File: config.mk
export PLATFORM = asap7
export DESIGN_NAME = mem_access_ctrl
export DESIGN_NICKNAME = d
export VERILOG_FILES = /design/src/rtl/mau_pkg.sv /design/src/rtl/mau_load_extract.sv /design/src/rtl/mem_access_ctrl.sv
export SDC_FILE = /design/constraint.sdc
export NUM_CORES = 1
export LEC_CHECK = 0
export BUFFER_PORTS_ARGS = -buffer_cell BUFx2_ASAP7_75t_R
export CAP_MARGIN = 0
export CORE_AREA = 2.5 2.5 12.7 17
export CORNER = TC
export DETAILED_ROUTE_END_ITERATION = 8
export DIE_AREA = 0 0 15.2 19.5
export HOLD_SLACK_MARGIN = 5.0
export PLACE_DENSITY = 0.87
export SLEW_MARGIN = 0
export SYNTH_ARGS = -nofsm -noshare
export SYNTH_HDL_FRONTEND = slang
export SYNTH_SLANG_ARGS = --single-unit
File: constraint.sdc
# times in ps, capacitances in fF
create_clock -name clk -period 500 [get_ports clk]
set_input_delay 50 -clock clk [delete_from_list [all_inputs] [get_ports clk]]
set_output_delay 50 -clock clk [all_outputs]
set_load 1 [all_outputs]
File: src/rtl/mau_pkg.sv
// Shared definitions for the memory access unit: size codes, FSM states,
// response cause codes and the request fault classifier.
package mau_pkg;

  localparam logic [2:0] SZ_BYTE = 3'b000;
  localparam logic [2:0] SZ_HALF = 3'b010;
  localparam logic [2:0] SZ_WORD = 3'b100;

  typedef enum logic [1:0] {
    IDLE   = 2'd0,
    ACCESS = 2'd1,
    RESP   = 2'd2,
    FAULT  = 2'd3
  } state_t;

  localparam logic [1:0] CAUSE_OK       = 2'b00;
  localparam logic [1:0] CAUSE_MISALIGN = 2'b01;
  localparam logic [1:0] CAUSE_ACCESS   = 2'b10;
  localparam logic [1:0] CAUSE_TIMEOUT  = 2'b11;

  // Access fault (bad size or IO region) outranks misalignment.
  function automatic logic [1:0] req_cause(input logic [2:0] size,
                                           input logic       addr_io,
                                           input logic [1:0] addr_lo);
    logic [1:0] c;
    c = CAUSE_OK;
    if ((size != SZ_BYTE && size != SZ_HALF && size != SZ_WORD) || addr_io)
      c = CAUSE_ACCESS;
    else if ((size == SZ_HALF && addr_lo[0]) ||
             (size == SZ_WORD && addr_lo != 2'b00))
      c = CAUSE_MISALIGN;
    return c;
  endfunction

endpackage

File: src/rtl/mau_load_extract.sv
// Combinational load lane select with sign/zero extension.
module mau_load_extract
  import mau_pkg::*;
(
  input  logic [31:0] rdata,
  input  logic [1:0]  addr_lo,
  input  logic [2:0]  size,
  input  logic        zero_ext,
  output logic [31:0] data
);

  logic [7:0]  lane_b;
  logic [15:0] lane_h;

  always_comb begin
    lane_b = '0;
    case (addr_lo)
      2'd0: lane_b = rdata[7:0];
      2'd1: lane_b = rdata[15:8];
      2'd2: lane_b = rdata[23:16];
      2'd3: lane_b = rdata[31:24];
      default: lane_b = '0;
    endcase
    lane_h = addr_lo[1] ? rdata[31:16] : rdata[15:0];

    data = rdata;
    case (size)
      SZ_BYTE: data = {{24{~zero_ext & lane_b[7]}}, lane_b};
      SZ_HALF: data = {{16{~zero_ext & lane_h[15]}}, lane_h};
      default: data = rdata;
    endcase
  end

endmodule

File: src/rtl/mem_access_ctrl.sv
// Load/store sequencer between execute stage and main memory.
// Optional access timeout enabled by defining MAU_TIMEOUT_EN.
module mem_access_ctrl
  import mau_pkg::*;
#(
  parameter int unsigned TIMEOUT_CYC = 255,
  parameter int unsigned TO_W        = 8
) (
  input  logic        clk,
  input  logic        rst,
  input  logic        req_valid,
  output logic        req_ready,
  input  logic        req_we,
  input  logic [2:0]  req_size,
  input  logic        req_unsigned,
  input  logic [31:0] req_addr,
  input  logic [31:0] st_data,
  input  logic [3:0]  st_wen,
  output logic        mem_req,
  output logic        mem_we,
  output logic [31:0] mem_addr,
  output logic [31:0] mem_wdata,
  output logic [3:0]  mem_wen,
  input  logic [31:0] mem_rdata,
  input  logic        mem_ready,
  output logic        resp_valid,
  input  logic        resp_ready,
  output logic [31:0] resp_rdata,
  output logic        resp_err,
  output logic [1:0]  resp_cause
);

  if ((64'd1 << TO_W) <= 64'(TIMEOUT_CYC)) begin : g_to_w_check
    $error("TO_W too narrow for TIMEOUT_CYC");
  end

  state_t      state;
  logic [31:0] addr_q;
  logic        we_q;
  logic [2:0]  size_q;
  logic        uns_q;
  logic [31:0] wdata_q;
  logic [3:0]  wen_q;
  logic [31:0] rdata_q;
  logic [1:0]  cause_q;
  logic [1:0]  new_cause;
  logic [31:0] ld_data;
  logic        in_access;

`ifdef MAU_TIMEOUT_EN
  logic [TO_W-1:0] to_cnt;
`endif

  assign new_cause = req_cause(req_size, req_addr[31], req_addr[1:0]);

  mau_load_extract u_extract (
    .rdata    (mem_rdata),
    .addr_lo  (addr_q[1:0]),
    .size     (size_q),
    .zero_ext (uns_q),
    .data     (ld_data)
  );

  always_ff @(posedge clk) begin
    if (rst) begin
      state   <= IDLE;
      addr_q  <= '0;
      we_q    <= 1'b0;
      size_q  <= '0;
      uns_q   <= 1'b0;
      wdata_q <= '0;
      wen_q   <= '0;
      rdata_q <= '0;
      cause_q <= CAUSE_OK;
`ifdef MAU_TIMEOUT_EN
      to_cnt  <= '0;
`endif
    end else begin
      case (state)
        IDLE: begin
          if (req_valid) begin
            addr_q  <= req_addr;
            we_q    <= req_we;
            size_q  <= req_size;
            uns_q   <= req_unsigned;
            wdata_q <= req_we ? st_data : '0;
            wen_q   <= req_we ? st_wen : '0;
            rdata_q <= '0;
            cause_q <= new_cause;
`ifdef MAU_TIMEOUT_EN
            to_cnt  <= '0;
`endif
            state   <= (new_cause == CAUSE_OK) ? ACCESS : FAULT;
          end
        end
        ACCESS: begin
          if (mem_ready) begin
            rdata_q <= we_q ? '0 : ld_data;
            state   <= RESP;
          end
`ifdef MAU_TIMEOUT_EN
          // Counter value equals the number of completed wait cycles, so the
          // limit compare uses TIMEOUT_CYC-1 to hold mem_req TIMEOUT_CYC cycles.
          else if (to_cnt == TO_W'(TIMEOUT_CYC - 1)) begin
            cause_q <= CAUSE_TIMEOUT;
            state   <= FAULT;
          end else begin
            to_cnt <= to_cnt + 1'b1;
          end
`endif
        end
        RESP, FAULT: begin
          if (resp_ready) state <= IDLE;
        end
        default: state <= IDLE;
      endcase
    end
  end

  assign in_access  = (state == ACCESS);
  assign req_ready  = (state == IDLE);
  assign mem_req    = in_access;
  assign mem_we     = in_access & we_q;
  assign mem_addr   = in_access ? {addr_q[31:2], 2'b00} : '0;
  assign mem_wdata  = in_access ? wdata_q : '0;
  assign mem_wen    = in_access ? wen_q : '0;
  assign resp_valid = (state == RESP) || (state == FAULT);
  assign resp_rdata = resp_valid ? rdata_q : '0;
  assign resp_err   = resp_valid && (cause_q != CAUSE_OK);
  assign resp_cause = resp_valid ? cause_q : CAUSE_OK;

endmodule
# Word-level counts from Yosys, hierarchy flattened
# Cells that the tools add are included.
[op_classes]
bitwise = 4
n_reduce_logical = 20
muxes = 21
n_eq_ne = 14
[ops]
columns = ["op", "count"]
rows = [
  ["32-bit 2-to-1 mux", 7],
  ["32-bit one-hot mux with 2 select lines", 2],
  ["8-bit one-hot mux with 4 select lines", 1],
  ["16-bit 2-to-1 mux", 1],
  ["2-bit 2-to-1 mux", 6],
  ["2-bit equality test (second input constant)", 4],
  ["4-bit 2-to-1 mux", 2],
  ["3-bit by 2-bit equality test with 1-bit output (second input constant)", 2],
  ["2-bit logical NOT", 3],
  ["2-bit != test (second input constant)", 3],
  ["2-bit one-hot mux with 3 select lines", 1],
  ["3-bit AND reduction", 2],
  ["2-bit nonzero test", 3],
  ["1-bit logical AND", 5],
  ["2-bit by 1-bit equality test with 1-bit output (second input constant)", 2],
  ["1-bit AND", 3],
  ["3-bit equality test (second input constant)", 1],
  ["3-bit logical NOT", 1],
  ["1-bit logical OR", 3],
  ["3-bit by 2-bit != test with 1-bit output (second input constant)", 1],
  ["3-bit != test (second input constant)", 1],
  ["3-bit nonzero test", 1],
  ["2-bit AND reduction", 1],
  ["2-bit OR reduction", 1],
  ["other kinds (2)", 2],
]
[totals]
reg_bits = 109
output_inout_bits = 107

# Logic depth before layout (Yosys ltp)
# Gate-level depths: netlist (run 1).
[logic_depth]
depth_word = 9
ltp_mapped = 7
ltp_nobuf = 5

# By module
# Synthesis (run 1) repeated with hierarchy kept, for this count alone.
[unflattened]
hier_cells = 708
area_unflattened_um2 = 88.399
[by_module_without_submodules]
columns = ["module", "n_inst", "seq_area_each_um2", "cells_per_inst", "area_per_inst_um2"]
rows = [
  ["mem_access_ctrl", 1, 31.784, 619, 78.936],
  ["mau_load_extract", 1, 0.000, 89, 9.462],
]

# Worst setup path after synthesis (run 1)
# Ideal clock, no wire load.
[synth_path]
path_kind = "register to output"
start = "reg state[0]"
end = "out mem_wdata[10]"
path_buffers = 2
path_slack_ps = 230.8
stages_incl_launch_ff = 6
arrival_ps = 219.2
cell_sequence = "DFFHQNx1 -> INVx1 -> NAND2x1 -> BUFx2 -> BUFx2 -> NOR2x1"
[synth_between]
elab_chain_len = 2
[synth_lines]
columns = ["item", "line", "text"]
rows = [
  ["start, declared", "mem_access_ctrl.sv:37", "state_t state;"],
  ["start signal, assigned", "mem_access_ctrl.sv:93", "state <= (new_cause == CAUSE_OK) ? ACCESS : FAULT;"],
  ["2-bit by 1-bit equality test with 1-bit output", "mem_access_ctrl.sv:120", "assign in_access = (state == ACCESS);"],
  ["32-bit 2-to-1 mux", "mem_access_ctrl.sv:125", "assign mem_wdata = in_access ? wdata_q : '0;"],
  ["end, declared", "mem_access_ctrl.sv:22", "output logic [31:0] mem_wdata,"],
]
# No other way between the ends.

# Final worst setup path (run 1)
[layout_path]
start = "reg state[0]"
end = "out mem_wdata[23]"
# The elaborated chain is that of the path after synthesis.

==> results.txt, run 1 <==
- Register share of total power: between 50% and 60%
* Congestion Overflow GR: 0
- Slew at the pin closest to its max-slew limit: approximately 240 ps
- Of the cells placed in the final design, the portion with a size suffix greater than 1 is between 40% and 50%.
- After Yosys synthesis, XOR and XNOR cells account for 0% of the synthesized area.
* Most common cell after layout, fill and taps aside: BUFx2
- Measured along the y axis, the die boundary spans approximately 20 um.
- TritonCTS clock tree: done
* Global placement routability congestion: 0.561
* Switching Share: 31.0%
* PD cells: 5970 nW/um^2
- Clock skew on the completed layout was measured at between 4 and 5 ps.
- CTS clk-pin slew, worst paths: 32 ps
- Adder-cell share of the synthesized area: 0%
- Number of buffers inserted during clock tree synthesis: 9
- WL/cell: about 2.4 um
- Required time of the critical path: approximately 450 ps
- CTS Buffer Depth: 2
* Half-perimeter wire length after placement: 1.76 mm
- Setup violations remaining at the end of the flow were counted as 0.
- VDD IR max: a little over 3 mV
* DRT iter0 DRCs: 240
- The critical path starts at state[0].
- Clock net sink count: 109
- Of the available clock period, the critical path in the final layout requires between 80% and 90%.
- Synth top area cells: DFFHQNx1 40%, NOR2x1 15%, OA21x2 6.6%
- In this run the worst setup path terminates at mem_wdata[23].
- Nature of the critical path endpoint: output port
* Avg Vias per Cell: 6.96
* Worst Setup Slack post-DPL: 173 ps
* Achievable clock frequency: approximately 2400 MHz
* Total wire length after detailed routing: ~2.2 mm
- The number of antenna diodes in the final layout is 0.
- Power share of the clock group: 25.9%
- Netlist Area Pre-Place: 79.8 sq um
* Post-route worst setup slack: 81.0 ps
* Final Critical Period: approximately 420 ps
- Port-buffer cells: approximately 210
- Area share of and/or/nand/nor cells after synthesis: between 20 and 30%
- Insertion delay to the later sink of the worst-skew pair: roughly 67 ps
- Async set-or-reset flop fraction in the synthesized netlist: 0%
- Relative to the synthesized area, the layout overhead comes to 24.2%.
- Fraction of the yosys area taken by sequential cells: between 30% and 40%
- Summed over all instances, the cell type with the most area after synthesis is DFFHQNx1.
- Internal Dissipation: slightly above 0.4 mW
- In the layout the commonest cells are 245 x BUFx2, 137 x NOR2x1, 108 x DFFHQNx1.
* Gr usage total: 8.69%
- The first TritonRoute pass finished after 3 iterations.
- In this run the count of I/O pins placed on the die edge is ~220.
- Area fraction in compound gates after synthesis: 25.0%
- Classification of the worst setup path: reg -> out
* Die X: approximately 15 um
* Arrival time reported for the critical path endpoint: 369 ps
* Row Count: 52
* Vias after detailed routing: 6526
- Vias in the first global route: between 6000 and 7000
- Number of H-tree levels: 3
- Hold violation count in the final report: 0
* Synthesized flop and latch total: 109
* Reg2reg setup slack: about 160 ps
* Register-to-Register Path Depth: 4
- Warnings from Yosys: 1
* Syn Inst Count: between 600 and 700
- First-pass GRT wire length: around 3.3 mm
- The share of synthesized area in the top cell type comes to between 30% and 40%.
- Outcome: complete, no violations
- In the final timing run, aggregate negative setup slack is 0 ps.
- R2R Path Start: state[0]
- Post-CTS repair changed the size of 0 cells.
* Largest family of logic cells by synthesized area: simple AND/OR/NAND/NOR gates
* Kind of launch point of the worst setup path: flop
* Worst Hold Margin: approximately 11 ps
* Worst relative slew slack: 24.4%
- Post-synthesis average cell area: roughly 0.13 sq um
* Comb power frac: a little under a quarter
* Starting density of the core: between 50% and 60%
- The total count of max-transition violations in the final report was 0.
- Setup repair after global routing missed its margin: no
- For this design the static power due to leakage is approximately 88 nW.
* DRC Markers: 0
- Area enclosed by the die boundary: 296 sq um
* Worst min-delay path category: in -> reg
- The total area inside the core boundary comes to around 140 sq um.
- Summed over all nets, the switching power comes to 0.183 mW.
- Distinct cell type count of the synthesized netlist: 30
- Antenna-violating nets left: 0
- Largest net degree at the start of global routing: 81
- Max-cap violations: 0
- Most frequently used flop master after synthesis: DFFHQNx1
- Along the worst path, the maximum fanout reaches between 60 and 70.
* Clock tree root buffer cell: BUFx4
* Capture point of the worst reg-to-reg path: rdata_q[26]
- Number of nets in the final layout: 940
- Power after layout: between 0.5 and 0.6 mW
cells in the mapped netlist (6+ instances only):
cell type and number:
AND2x2 13, AND3x1 42, AO21x1 29, AO222x2 7, AO32x1 23, AOI21x1 9
AOI22x1 8, BUFx2 47, BUFx3 9, DFFHQNx1 109, INVx1 34, NAND2x1 36
NOR2x1 137, OA211x2 39, OA21x2 52, OR2x2 6
flip-flops by register name, indices dropped and copies added (netlist names):
name,cells
uns_q,1
state,2
size_q,3
addr_q,32
wdata_q,32
wen_q,4
we_q,1
cause_q,2
rdata_q,32
through the flow:
| stage | instance area [sq um] | instances | utilization [%] |
|---|---|---|---|
| 2_1_floorplan | 79.9 | 626 | - |
| 3_3_place_gp | 94.7 | 892 | 66.4 |
| 6_report | 99.1 | 938 | 69.5 |
| 5_1_grt | 99.1 | 938 | 69.5 |
| 4_1_cts | 96.9 | 907 | 68.0 |
| 3_5_place_dp | 94.7 | 892 | 66.4 |
logic make-up (layout without fill, tap and decap cells):
family / count (synthesis) / count (layout)
other: 1 / 2
buffers and inverters: 93 / 301
AND/OR/NAND/NOR: 245 / 245
flip-flops: 109 / 109
AO/OA/AOI/OAI: 177 / 177
critical path: stages (launching register included):
cell      delay, ps
DFFHQNx1         78
INVx1            29
NAND2x1          19
BUFx6f           41
NOR2x1           34
BUFx2            30
cell type report:
type,count,area (sq um)
Clock buffer,11,1.47
Clock inverter,4,0.671
Fill cell,699,43.4
Inverter,35,1.56
Multi-Input combinational cell,422,41.9
Sequential cell,109,31.8
Tap cell,104,3.03
Tie cell,2,0.0875
Timing Repair Buffer,251,18.6
timing repair:
action | CTS | global route
hold buffers | 0 | 31
setup buffers | 0 | 0
endpoints found under the hold margin | 0 | 34
worst min path at each step:
stage               cells past startpoint  slack, ps    endpoint          from
floorplan                               2         61    state[1]    resp_ready
global placement                        2         66  rdata_q[1]    rdata_q[1]
detailed placement                      2         67  rdata_q[4]    rdata_q[4]
CTS                                     3          6    state[1]    resp_ready
global route                            2          6       uns_q  req_unsigned
finish                                  2         11       uns_q  req_unsigned
power by group through the flow:
stage	logic (mW)	clock network [mW]	registers, mW
2_1_floorplan	0.113	0	0.305
3_3_place_gp	0.133	0	0.308
3_5_place_dp	0.136	0	0.308
4_1_cts	0.136	0.154	0.297
5_1_grt	0.147	0.163	0.298
6_report	0.141	0.153	0.297
layer usage:
| metal | track usage [%] | wire length, um | vias to the layer above |
|---|---|---|---|
| M7 | 0 | 0 | - |
| M6 | 0 | 0 | 0 |
| M5 | 4.64 | 176 | 0 |
| M4 | 7.41 | 402 | 114 |
| M3 | 16.0 | 1000 | 459 |
| M2 | 15.2 | 663 | 3409 |
| M1 | - | - | 2544 |
Note: power is estimated with default switching activity, not from simulation.
==> run 2, diff against run 1 <==
CORE_AREA = 2.5 2.5 13.1 17.5   (was 2.5 2.5 12.7 17)
DIE_AREA = 0 0 15.6 20   (was 0 0 15.2 19.5)
PLACE_DENSITY = 0.81   (was 0.87)
clock period = 410 ps   (was 500 ps; I/O delays follow)
==> run 2 against run 1 <==
First-iteration DRC count down 16%. Sequential share of layout area decreased by 1.1 points. Count of clock-buffer cells in the layout is 2 higher. Flip-flop and latch count unchanged. Combinational power rose by 28%. Final cell count is 5.0% higher.
==> results.txt, run 2 (synthesis results as in run 1) <==
* Outcome: complete, no violations
- On the critical path the largest part of the delay comes from buffers and inverters.
* # resized after CTS: 0
* Worst min-delay path category: in -> reg
- Row Count: between 50 and 60
- Total Negative Setup Slacks: 0 ps
- Measured along the y axis, the die boundary spans about 20 um.
* TritonCTS clock tree: done
- Worst relative slew slack: about a third
- Capture point of the worst reg-to-reg path: rdata_q[11]
- Most common cell after layout, fill and taps aside: BUFx2
* Avg Vias per Cell: about 6.9
- WL/cell: approximately 2.4 um
* Clock net sink count: around 110
- Setup repair after global routing left no endpoint under its margin.
* DRC Markers: 0
- Derived from the worst setup path, the maximum achievable clock frequency is between 2000 and 2500 MHz.
* Non-filler instance count after layout: between 900 and 1000
- The repair_antennas step left the layout with diodes totalling 0.
* CTS Buffer Depth: 2
- Classification of the worst setup path: reg -> out
- Power spread over the standard cell area amounts to 7410 nW/um^2.
- The design draws ~0.76 mW.
- The largest registers in the layout are addr_q x32, rdata_q x32, wdata_q x32.
- Final critical-path share of the clock period: a little over nine tenths
* Hold violation count in the final report: 0
* Top Ports: 217
* Fraction of final layout cells sized beyond drive strength 1: between 40% and 50%
* Die X: between 15 and 20 um
* Vias in the first global route: 6250
- Static leakage: ~92 nW
- Max-cap violations in this run came to 0.
- In this run the most critical hold path is launched from st_data[1].
* CTS clk-pin slew, worst paths: ~32 ps
- Nature of the critical path endpoint: output port
- Initial DRT Pass Iterations: 4
- Setup violations remaining at the end of the flow were counted as 0.
- Number of buffers inserted during clock tree synthesis: 9
* DRT iter0 DRCs: ~200
- On the critical path, the stage with the largest delay is an instance of DFFHQNx1.
- Final Max Slew Viols: 0
* Number of nets in the final layout: slightly below 1000
- Capture endpoint of the worst hold path: wdata_q[1]
- Starting density of the core: around half
* First-pass GRT wire length: 3.38 mm
* Half-perimeter wire length after placement: ~1.8 mm
* Worst Path Buf+Inv: 3
* Placed cells: around 900
* Layout Area Growth over Synthesis: 28.7%
* Core box area: between 150 and 200 sq um
- For the pin with the worst max-slew slack, the measured transition is around 210 ps.
- Kind of launch point of the worst setup path: flop
* Register-to-Register Path Depth: 5
- Summed over all layers, the global routing overflow is 0.
* Gr usage total: about 8.4%
- Clock tree root buffer cell: BUFx4
- The largest single stage delay on the critical path is between 70 and 80 ps.
* Reg2reg setup slack: slightly above 90 ps
- Count of hold buffers inserted by post-cts repair: 38
- Vias after detailed routing: just under 7000
* VDD IR max: between 3 and 4 mV
* Port-buffer cells: 214
- The die covers 312 sq um.
* Number of H-tree levels: 3
- Wires add up to between 2 and 2.5 mm.
* CP max FO: 67
* R2R Path Start: addr_q[1]
* Antenna-violating nets left: 0
- Cell count of the worst hold path: 3
* Required time of the critical path: 369 ps
- Insertion delay to the later sink of the worst-skew pair: 67 ps
- Post-CTS Setup Bufs: 0
* Global placement routability congestion: about 0.56
- Traced cell by cell, the critical path runs through INVx1 > NAND2x1 > BUFx10 > NOR2x1 > BUFx2.
- Largest net degree at the start of global routing: 81
- STA puts the critical path data arrival time at about 360 ps.
* Final Critical Period: between 400 and 500 ps
* Worst-case clock skew: between 4 and 5 ps
- Leading cell types in the layout, fill and taps excluded: 285 x BUFx2, 137 x NOR2x1, 108 x DFFHQNx1
==> run 2: cell count changes in the layout (fill, tap and decap cells not counted) <==
| cell | delta |
|---|---|
| BUFx2 | +40 |
| BUFx10 | +2 |
| BUFx24 | +1 |
| BUFx3 | +1 |
| CKINVDCx6p67 | -1 |
| INVx5 | -1 |
| INVx6 | +1 |
==> run 2: how the worst max path moves through the flow <==
stage | slack, ps | to | start | cells past startpoint
finish | 7 | mem_addr[24] | state[0] | 5
global route | 3 | mem_addr[24] | state[0] | 5
floorplan | 150 | mem_wdata[10] | state[0] | 5
detailed placement | 97 | rdata_q[26] | addr_q[1] | 5
global placement | 105 | rdata_q[21] | addr_q[1] | 5
CTS | 45 | mem_addr[24] | state[0] | 5
==> run 2: power by group <==
part	total (mW)	switching (mW)	internal (mW)	leakage, nW
clock	0.219	0.111	0.108	3.39
combinational	0.180	0.0954	0.0847	64.3
sequential	0.362	0.0195	0.343	24.3
total	0.762	0.226	0.536	92.0
==> run 2: worst reg2reg max path: cells and delay by family, from the launching register on <==
family	cells	stage delay (ps)
compound gates	3	80
simple gates	1	73
flops	1	85
buf+inv	1	67
==> run 2: area by class of cell <==
class / instances / area, sq um
well taps: 108 / 3.15
inverters: 35 / 1.56
clock buffers: 13 / 2.11
flip-flops and latches: 109 / 31.8
fillers: 762 / 50.8
clock inverters: 3 / 0.335
repair buffers: 293 / 21.8
multi-input cells: 422 / 41.9
tie cells: 2 / 0.0875
==> run 2: per-stage QoR <==
| step | utilization (%) | setup WS [ps] | hold WS [ps] | instance area (sq um) |
|---|---|---|---|---|
| 3_3_place_gp | 62.0 | 105 | 66.0 | 95.1 |
| 2_1_floorplan | - | 150 | 52.5 | 79.9 |
| 5_1_grt | 66.9 | 3.21 | 5.00 | 103 |
| 6_report | 66.9 | 7.47 | 8.60 | 103 |
| 3_5_place_dp | 62.0 | 97.0 | 66.2 | 95.1 |
| 4_1_cts | 65.4 | 44.8 | 5.03 | 100 |
==> run 2: layer usage <==
layer	up-vias	GRT usage, %	routed length [um]
M1	2629	-	-
M2	3512	14.7	685
M3	535	16.2	1100
M4	129	6.64	376
M5	0	3.80	155
M6	0	0	0
M7	-	0	0
